===== src/rtl/if_id_skid_stage.sv =====
// IF->ID pipeline stage built as a two-entry skid register.
// Fetch and decode handshake with valid/ready. Both ready and valid are
// decoded from registered state only, so no combinational path crosses the
// stage. A flush kills everything held and anything arriving in that cycle.
// While nothing valid is held, decode sees a PC of zero and a NOP.
module if_id_skid_stage #(
    parameter int           N   = 32,
    parameter int           PCW = 2*N,
    parameter logic [N-1:0] NOP = 32'h0000_0013
) (
    input  logic           clk,
    input  logic           rst,
    input  logic           flush,
    input  logic           in_valid,
    output logic           in_ready,
    input  logic [PCW-1:0] pc_next,
    input  logic [N-1:0]   instruction_next,
    output logic           out_valid,
    input  logic           out_ready,
    output logic [PCW-1:0] pc_actual,
    output logic [N-1:0]   instruction_actual,
    output logic [1:0]     occupancy
);

    typedef enum logic [1:0] {
        EMPTY = 2'd0,
        ONE   = 2'd1,
        FULL  = 2'd2
    } state_t;

    // Source selected for the main (output) register on the next edge.
    typedef enum logic [1:0] {
        MAIN_HOLD = 2'd0,
        MAIN_IN   = 2'd1,
        MAIN_SKID = 2'd2,
        MAIN_NOP  = 2'd3
    } main_sel_t;

    state_t         state;
    state_t         state_nxt;
    main_sel_t      main_sel;
    logic           skid_load;
    logic           accept;
    logic           consume;
    logic [PCW-1:0] skid_pc;
    logic [N-1:0]   skid_instr;

    // Occupancy count encoded by each state.
    function automatic logic [1:0] occ_of(input state_t s);
        case (s)
            EMPTY:   occ_of = 2'd0;
            ONE:     occ_of = 2'd1;
            FULL:    occ_of = 2'd2;
            default: occ_of = 2'd0;
        endcase
    endfunction

    // Handshakes use the registered ready/valid, never the partner's signal.
    assign accept  = in_valid & in_ready;
    assign consume = out_valid & out_ready;

    // Next state and data steering; flush overrides every other event.
    always_comb begin
        state_nxt = state;
        main_sel  = MAIN_HOLD;
        skid_load = 1'b0;
        if (flush) begin
            // A same-cycle consume is still delivered; a same-cycle accept is dropped.
            state_nxt = EMPTY;
            main_sel  = MAIN_NOP;
        end else begin
            case (state)
                EMPTY: begin
                    if (accept) begin
                        state_nxt = ONE;
                        main_sel  = MAIN_IN;
                    end
                end
                ONE: begin
                    if (accept && consume) begin
                        main_sel = MAIN_IN;
                    end else if (accept) begin
                        // Decode stalled: park the new beat behind the held one.
                        state_nxt = FULL;
                        skid_load = 1'b1;
                    end else if (consume) begin
                        state_nxt = EMPTY;
                        main_sel  = MAIN_NOP;
                    end
                end
                FULL: begin
                    // in_ready is low here, so only a consume can happen.
                    if (consume) begin
                        state_nxt = ONE;
                        main_sel  = MAIN_SKID;
                    end
                end
                default: begin
                    state_nxt = EMPTY;
                    main_sel  = MAIN_NOP;
                end
            endcase
        end
    end

    // Control FSM with its handshake and occupancy outputs registered from the next state.
    always_ff @(posedge clk or posedge rst) begin
        if (rst) begin
            state     <= EMPTY;
            out_valid <= 1'b0;
            in_ready  <= 1'b1;
            occupancy <= 2'd0;
        end else begin
            state     <= state_nxt;
            out_valid <= (state_nxt != EMPTY);
            in_ready  <= (state_nxt != FULL);
            occupancy <= occ_of(state_nxt);
        end
    end

    // Main register feeds decode and falls back to a PC-0 NOP bubble whenever empty.
    always_ff @(posedge clk or posedge rst) begin
        if (rst) begin
            pc_actual          <= '0;
            instruction_actual <= NOP;
        end else begin
            case (main_sel)
                MAIN_IN: begin
                    pc_actual          <= pc_next;
                    instruction_actual <= instruction_next;
                end
                MAIN_SKID: begin
                    pc_actual          <= skid_pc;
                    instruction_actual <= skid_instr;
                end
                MAIN_NOP: begin
                    pc_actual          <= '0;
                    instruction_actual <= NOP;
                end
                default: begin
                    pc_actual          <= pc_actual;
                    instruction_actual <= instruction_actual;
                end
            endcase
        end
    end

    // Skid register only matters in FULL and never reaches the outputs unpromoted, so it has no reset.
    always_ff @(posedge clk) begin
        if (skid_load) begin
            skid_pc    <= pc_next;
            skid_instr <= instruction_next;
        end
    end

endmodule


===== config.mk =====
export PLATFORM = ihp-sg13g2
export DESIGN_NAME = if_id_skid_stage
export DESIGN_NICKNAME = d
export VERILOG_FILES = /design/src/rtl/if_id_skid_stage.sv
export SDC_FILE = /design/constraint.sdc
export NUM_CORES = 1
export LEC_CHECK = 0
export BUFFER_PORTS_ARGS = -buffer_cell sg13g2_buf_2
export CORE_UTILIZATION = 50
export CTS_BUF_LIST = sg13g2_buf_8
export DETAILED_ROUTE_END_ITERATION = 16
export PLACE_DENSITY = 0.79
export SYNTH_ARGS = -nofsm -noshare
export SYNTH_HDL_FRONTEND = slang
export SYNTH_SLANG_ARGS = --single-unit

===== constraint.sdc =====
create_clock -name clk -period 2.3 [get_ports clk]
set_clock_uncertainty 0.1 [all_clocks]
set_input_delay 0.23 -clock clk [delete_from_list [all_inputs] [get_ports clk]]
set_output_delay 0.23 -clock clk [all_outputs]
set_load 0.01 [all_outputs]

; ---- Word level (Yosys, flattened, before mapping)
; Cells that the tools add are included.
; Widths: inputs -> output; s select.
[classes]
eq_ne = 8
n_mux = 21
bitwise = 2
reduce_logical = 4
[op_table]
columns = cell, n
row1 = $pmux 64 s3, 1
row2 = $pmux 32 s3, 1
row3 = $mux 2, 11
row4 = $pmux 2 s3, 2
row5 = $eq 2x2->1 const B, 4
row6 = $eq 2x1->1 const B, 3
row7 = $mux 1, 5
row8 = $pmux 2 s2, 1
row9 = $reduce_bool 3->1, 1
row10 = $and 1x1->1, 2
row11 = $logic_not 2->1, 1
row12 = $ne 2x2->1 const B, 1
row13 = $reduce_bool 2->1, 1
row14 = $logic_and 1x1->1, 1
[totals]
regBits = 198
inputBits = 101
output_inout_bits = 100
word_cells = 43

; ---- Depth between registers and ports, before layout
; Gate-level depths: netlist (run 1).
[logic_depth]
word_depth = 8
depth_mapped = 8
ltp_nobuf = 4

; ---- Worst setup path before layout (run 1)
; No wires, ideal clock.
[synth_path]
kind = reg2reg
startpoint = register out_valid
endpoint = register skid_pc[23]
setup_time_ns = 0.122
arrival_ns = 0.935
required_ns = 2.078
slack_ns = 1.143
path_stages_with_launch = 9
n_path_buf = 4
synth_period_minus_slack_ns = 1.157
cell_sequence = dfrbpq_1 -> nand2_2 -> nand2_1 -> buf_4 -> nand2b_2 -> buf_4 -> buf_16 -> buf_16 -> mux2_1
[synth_between]
elab_chain_len = 5
[synth_lines]
columns = item, line_no
row1 = "start, declared", 18  ; output logic out_valid,
row2 = "start signal, assigned", 115  ; out_valid <= (state_nxt != EMPTY);
row3 = $and 1x1->1, 60  ; assign consume = out_valid & out_ready;
row4 = $logic_and 1x1->1, 80  ; if (accept && consume) begin
row5 = $mux 1, 80
row6 = $mux 1, 72  ; case (state)
row7 = $mux 1, 67  ; if (flush) begin
row8 = "end signal, assigned", 151  ; skid_pc <= pc_next;
row9 = "end, declared", 45  ; logic [PCW-1:0] skid_pc;
; No other way between the ends.
; A chain may end at the register's enable or synchronous reset.

; ---- Final worst setup path (run 1)
[layout_path]
startpoint = input port flush
endpoint = register pc_actual[10]
[layout_between]
elab_chain_len = 3
word_cells_on_any_way = 6
classes_between = eq/ne: 3 / mux: 2 / reduce/logical: 1
[layout_lines]
columns = item, line_no
row1 = "start, declared", 13  ; input logic flush,
row2 = $mux 2 (*), 67
row3 = $eq 2x2->1 or $eq 2x1->1 (tied branches), 127  ; case (main_sel)
row4 = $pmux 64 s3 or $reduce_bool 3->1 (tied branches), --
row5 = "end signal, assigned", 129  ; pc_actual <= pc_next;
row6 = "end signal, assigned", 133  ; pc_actual <= skid_pc;
row7 = "end signal, assigned", 141  ; pc_actual <= pc_actual;
row8 = "end, declared", 20  ; output logic [PCW-1:0] pc_actual,
; Every way passes the cells marked *; elsewhere a longest branch is shown, timed or not.

==> impl_metrics.ini, run 1 <==
[timing]
hold_ws_ns = 0.0259
finalSetupViolations = 0
setup_ws_ns = 0.555
period_share = 0.759
drv_slew = 0
rsz0062_at_grt = no
final.setup.tns_ns = 0
hold_violations = 0
slew-limit-headroom = 0.890
fmaxAchievable_mhz = 573
fin_crit_ns = 1.74
worst_pin_slew_ns = 0.277
drv_fanout = 1

[power_and_ir_drop]
clkPwrFrac = 0.265
p_sw_frac = 0.173
p_per_area_nw_per_um2 = 466
power_frac_comb = 0.105
p_leak_uw = 0.817
vdd.ir_drop.worst_v = 0.00614
p_sw_uw = 1640
p_int_uw = 7810
p_seq_frac = 0.630

[synth]
syn_avg_cell_area_um2 = 20.5
yosysTopAreaCellShare = 0.608
yosys-top-cells-area = dfrbpq_1 (61%), mux2_1 (11%), nand3_1 (11%)
syn_inst = 770
yosysWarnings = 1
syn_area_um2 = 15800
seq_area_frac_synth = 0.608
yosys.area.top_type = dfrbpq_1
ys_ff_latch = 196
yosysUniqueCellTypes = 25
synth_flop_cell = dfrbpq_1

[place]
place_hpwl_um = 25500
place_area_um2 = 18400
globalplace.congestion = 0.537
port-buffer-count = 200
dpl_worst_slack_ns = 0.612

[die]
initial_core_util = 0.512
fp.dieW_um = 213
design.core.area_um2 = 30800
die_y_um = 213
tap_cells = 0
io_pins = 201
rows = 46
dieArea_um2 = 45200

[setup_path]
worstPathRequired_ns = 2.39
start_kind = input port
crit_slowest_cell = dlygate4sd3_1
cp.arrival_ns = 1.83
path_class = input port to register
cp-end-kind = register
cp_common_cell = buf_1
crit_path_cell_trace = dlygate4sd3_1, buf_2, nor3_2, buf_1, buf_1, buf_1, buf_1, nand3_1, nand3_1
crit_fanout = 8
cpPeakStageDelay_ns = 0.37

[final_layout]
antenna_cells = 0
final_util = 0.658
drive_gt1_frac = 0.218
fin_nets = 1317
area_growth_pct = 28.4
final_area_um2 = 20300

[grt]
grt.total_usage = 0.0943
grt_pass1_vias = 7352
grt_overflow = 0
grt_pass1_wl_um = 49600
antenna_found_initial = 0
grt_max_degree = 17

[route]
wl_per_cell_um = 27.6
first_pass_iters = 4
ant_nets = 0
drc = 0
routed_wl_um = 33700
drt_iter0_drc = 305
num_vias = 6983
vias_per_cell = 5.73

[min_path]
hold_path_class = input port to register

[clocking]
cts_htree_levels = 5
cts.sinks = 196
cts.clk_slew.worst_paths_ns = 0.03
cts_tree = built
cts_root_buf = buf_8
clock_latency_ns = 0.31
cts_made_buffers = 49
post-cts-setup-buffers = 0
cts-resized-gates = 0
clockBufferDepth = 3

[outcome]
violations = fanout limit
status = complete, but fails checks

[flow_run]
maxCapViolCount = 0
## what timing repair did
action / in CTS / in global routing
endpoints found under the setup margin: 0 / 0
hold buffers: 1 / 43
endpoints found under the hold margin: 2 / 59
## flip-flops by register name, summed over array words and instances, names as in the netlist
register and cells:
pc_actual 64, skid_pc 64, instruction_actual 32, skid_instr 32, in_ready 1, occupancy 1
out_valid 1, state 1
## power by group through the flow
stage	Combinational, µW	Sequential, µW	Clock [µW]
finish	991	5950	2510
global route	1080	6010	2680
CTS	945	5960	2530
detailed placement	930	5990	0
global placement	907	5970	0
floorplan	601	5940	0
## stage by stage
stage          total power [µW]  std cells
2_1_floorplan              6540        865
3_3_place_gp               6880       1121
3_5_place_dp               6920       1121
4_1_cts                    9430       1175
5_1_grt                    9770       1218
6_report                   9450       1218
## cells in the mapped netlist, types with 3 or more instances
master,n
a21o_1,3
a21oi_1,3
buf_1,23
buf_16,5
buf_2,26
buf_4,10
buf_8,3
dfrbpq_1,196
inv_1,5
mux2_1,96
nand2_1,94
nand2b_1,4
nand2b_2,3
nand3_1,190
nand3b_1,3
o21ai_1,97
## cell usage in the layout (no fill, tap or decap)
| cell | instances |
|---|---|
| or2_1 | 1 |
| nand2b_2 | 3 |
| a21oi_1 | 3 |
| nand2_1 | 94 |
| nor4_1 | 1 |
| nand3b_1 | 3 |
| inv_1 | 9 |
| dlygate4sd3_1 | 44 |
| nand2b_1 | 4 |
| mux2_1 | 96 |
| o21ai_1 | 97 |
| buf_8 | 50 |
| nor3_1 | 1 |
| nor3_2 | 1 |
| buf_2 | 210 |
| and2_1 | 1 |
| nand3_1 | 190 |
| a21o_1 | 3 |
| a221oi_1 | 1 |
| nor2b_1 | 1 |
| buf_1 | 112 |
| dfrbpq_1 | 196 |
| tiehi | 96 |
| nand2_2 | 1 |
## layout make-up
| class | count | area [µm²] |
|---|---|---|
| Fill cell | 1426 | 10500 |
| Clock buffer | 49 | 1160 |
| Clock inverter | 4 | 21.8 |
| Sequential cell | 196 | 9600 |
| Inverter | 5 | 27.2 |
| Tie cell | 96 | 697 |
| Multi-Input combinational cell | 501 | 5300 |
| Timing Repair Buffer | 367 | 3460 |
## metal layers
metal / wire, µm / track usage / up-vias
Metal2: 18000 / 0.224 / 3165
Metal1: - / - / 3665
Metal4: 647 / 0 / 6
Metal5: 23 / 0 / -
Metal3: 15000 / 0.160 / 147
## final timing paths
kind	slack, ns	startpoint	endpoint	depth (start not counted)
setup / recovery	0.56	flush	pc_actual[10]	9
hold / removal	0.03	instruction_next[19]	instruction_actual[19]	3
setup reg to reg	0.64	state[0]	pc_actual[5]	8
hold reg to reg	0.21	instruction_actual[1]	instruction_actual[1]	2
max in group asynchronous	1.25	rst	pc_actual[57]	4
min in group asynchronous	0.38	rst	pc_actual[11]	3
## worst max-delay path, delay by kind of cell
family | cells | cell delay (ns)
buf+inv | 6 | 1.27
simple gates | 3 | 0.33
## cell families after synthesis
group           after synthesis  share of synthesized area
compound gates              104                     0.0608
buf+inv                      72                     0.0553
flops                       196                      0.608
mux                          96                      0.110
other cells                   1                   0.000460
simple gates                301                      0.165
(Power assumes the default switching activity.)
==> run 2, diff against run 1 <==
==> constraint.sdc (replaced) <==
create_clock -name clk -period 1.47 [get_ports clk]
set_clock_uncertainty 0.1 [all_clocks]
set_input_delay 0.147 -clock clk [delete_from_list [all_inputs] [get_ports clk]]
set_output_delay 0.147 -clock clk [all_outputs]
set_load 0.01 [all_outputs]
==> run 2 against run 1 <==
  * The flow still finishes with violations (fanout limit)
  * Register-to-register slack worse by 0.52 ns
  * Setup slack worse by 0.47 ns
  * Via count up 5.3%
  * Critical path depth up 1
  * Final area up 5.9%
  * Combinational power up 73%
  * Sequential power up 56%
  * Final cell count up 5.1%
  * Clock power up 57%
  * Count of clock-buffer cells in the layout unchanged
  * Global-route usage up 1.1 points
  * Sequential share of layout area down 2.6 points
  * Largest cell class unchanged
==> impl_metrics.ini, run 2 (synthesis gave the netlist of run 1 again) <==
[place]
place_area_um2 = 18600
globalplace.congestion = 0.546
dpl.cell_count = 1127
dpl_worst_slack_ns = 0.0527
place_hpwl_um = 25500
port-buffer-count = 200

[power_and_ir_drop]
p_per_area_nw_per_um2 = 697
vdd.ir_drop.worst_v = 0.00751
p_leak_uw = 0.777

[grt]
grt_max_degree = 17
grt_pass1_wl_um = 54500
grt_pass1_vias = 7822
grt_overflow = 0
antenna_found_initial = 0
grt.total_usage = 0.105

[timing]
final.setup.tns_ns = 0
hold_violations = 0
rsz0062_at_grt = no
finalSetupViolations = 0
fin_crit_ns = 1.39
setup_ws_ns = 0.0829
worst_pin_slew_ns = 0.256
drv_fanout = 1
fmaxAchievable_mhz = 721
drv_slew = 0
period_share = 0.944
slew-limit-headroom = 0.898

[setup_path]
crit_fanout = 8
r2r_cells = 7
regToRegStartpoint = state[0]
path_class = input port to register
worstPathRequired_ns = 1.56
regToRegSetupSlack_ns = 0.12
cp.arrival_ns = 1.47
cp-end-kind = register
timing.rr.end = pc_actual[36]
start_kind = input port

[final_layout]
fin_nets = 1379
final_common_cell = buf_2
area_growth_pct = 36.0
final_area_um2 = 21500
ff_latch_area_um2 = 9600
stdcell_count = 1280
antenna_cells = 0
layout_common_cells = buf_2 (228), dfrbpq_1 (195), nand3_1 (190), dlygate4sd3_1 (98), o21ai_1 (97)
reg_top3 = pc_actual: 64 flops, skid_pc: 64 flops
fillCellCount = 1310
multiInputGateArea_um2 = 5320
drive_gt1_frac = 0.236
final_util = 0.697

[route]
wl_per_cell_um = 27.9
num_vias = 7354
routed_wl_um = 35700
dr_wl_metal3_um = 15800
drc = 0
drt_iter0_drc = 417
drt-metal2-wl_um = 18600
ant_nets = 0
first_pass_iters = 4
vias_per_cell = 5.75
dr_wl_metal4_um = 1340

[clocking]
cts_htree_levels = 5
cts_made_buffers = 49
cts.sinks = 196
clock_latency_ns = 0.31
cts_root_buf = buf_8
cts_tree = built
clockBufferDepth = 3
cts.clk_slew.worst_paths_ns = 0.03

[die]
dieArea_um2 = 45200
fp.dieW_um = 213
design.core.area_um2 = 30800
tap_cells = 0
io_pins = 201
rows = 46
die_y_um = 213
initial_core_util = 0.512

[flow_run]
maxCapViolCount = 0

[outcome]
status = complete, but fails checks
violations = fanout limit

[min_path]
hold_path_class = input port to async pin
[run 2: power breakdown]
group          switching [µW]  internal, µW
Combinational             711           996
Clock                    1480          2450
Sequential                421          8890
[run 2: worst max-delay path by stage]
| stage | start | endpoint | slack, ns | cells past startpoint |
|---|---|---|---|---|
| 2_1_floorplan | rst | in_ready | 0.14 | 1 |
| 3_3_place_gp | in_valid | pc_actual[8] | 0.07 | 8 |
| 3_5_place_dp | state[0] | pc_actual[57] | 0.05 | 7 |
| 4_1_cts | state[0] | pc_actual[57] | 0.02 | 7 |
| 5_1_grt | in_ready | pc_actual[36] | 0.01 | 6 |
| 6_report | out_ready | pc_actual[51] | 0.08 | 10 |
[run 2: worst max-delay path, stage by stage]
cell and delay, ns:
dlygate4sd3_1 0.36, buf_2 0.09, nand2_2 0.09, nand2_1 0.06, buf_2 0.17, buf_8 0.13, buf_1 0.11, buf_1 0.15
nand3_1 0.11, nand3_1 0.05
[run 2: timing repair]
item | in CTS | in global routing
setup endpoints to repair | 0 | 107
endpoints found under the hold margin | 195 | 0
setup buffers | 0 | 2
resized for setup | 0 | 14
hold buffers | 98 | 0
[run 2: through the flow]
step	hold WS, ns	power, µW
3_5_place_dp	0.202	10900
6_report	0.0486	15000
3_3_place_gp	0.198	10800
2_1_floorplan	0.174	10200
5_1_grt	0.0340	15500
4_1_cts	0.0428	14900
[run 2: layout make-up]
| class | count | area share |
|---|---|---|
| Clock inverter | 4 | 0.00101 |
| Inverter | 5 | 0.00135 |
| Clock buffer | 49 | 0.0539 |
| Sequential cell | 196 | 0.448 |
| Multi-Input combinational cell | 501 | 0.248 |
| Timing Repair Buffer | 429 | 0.216 |
| Tie cell | 96 | 0.0325 |
[run 2: per-layer routing]
metal / share of wire / track usage
Metal3: 0.44 / 0.164
Metal5: 0 / 0
Metal4: 0.037 / 0.00294
Metal2: 0.52 / 0.263
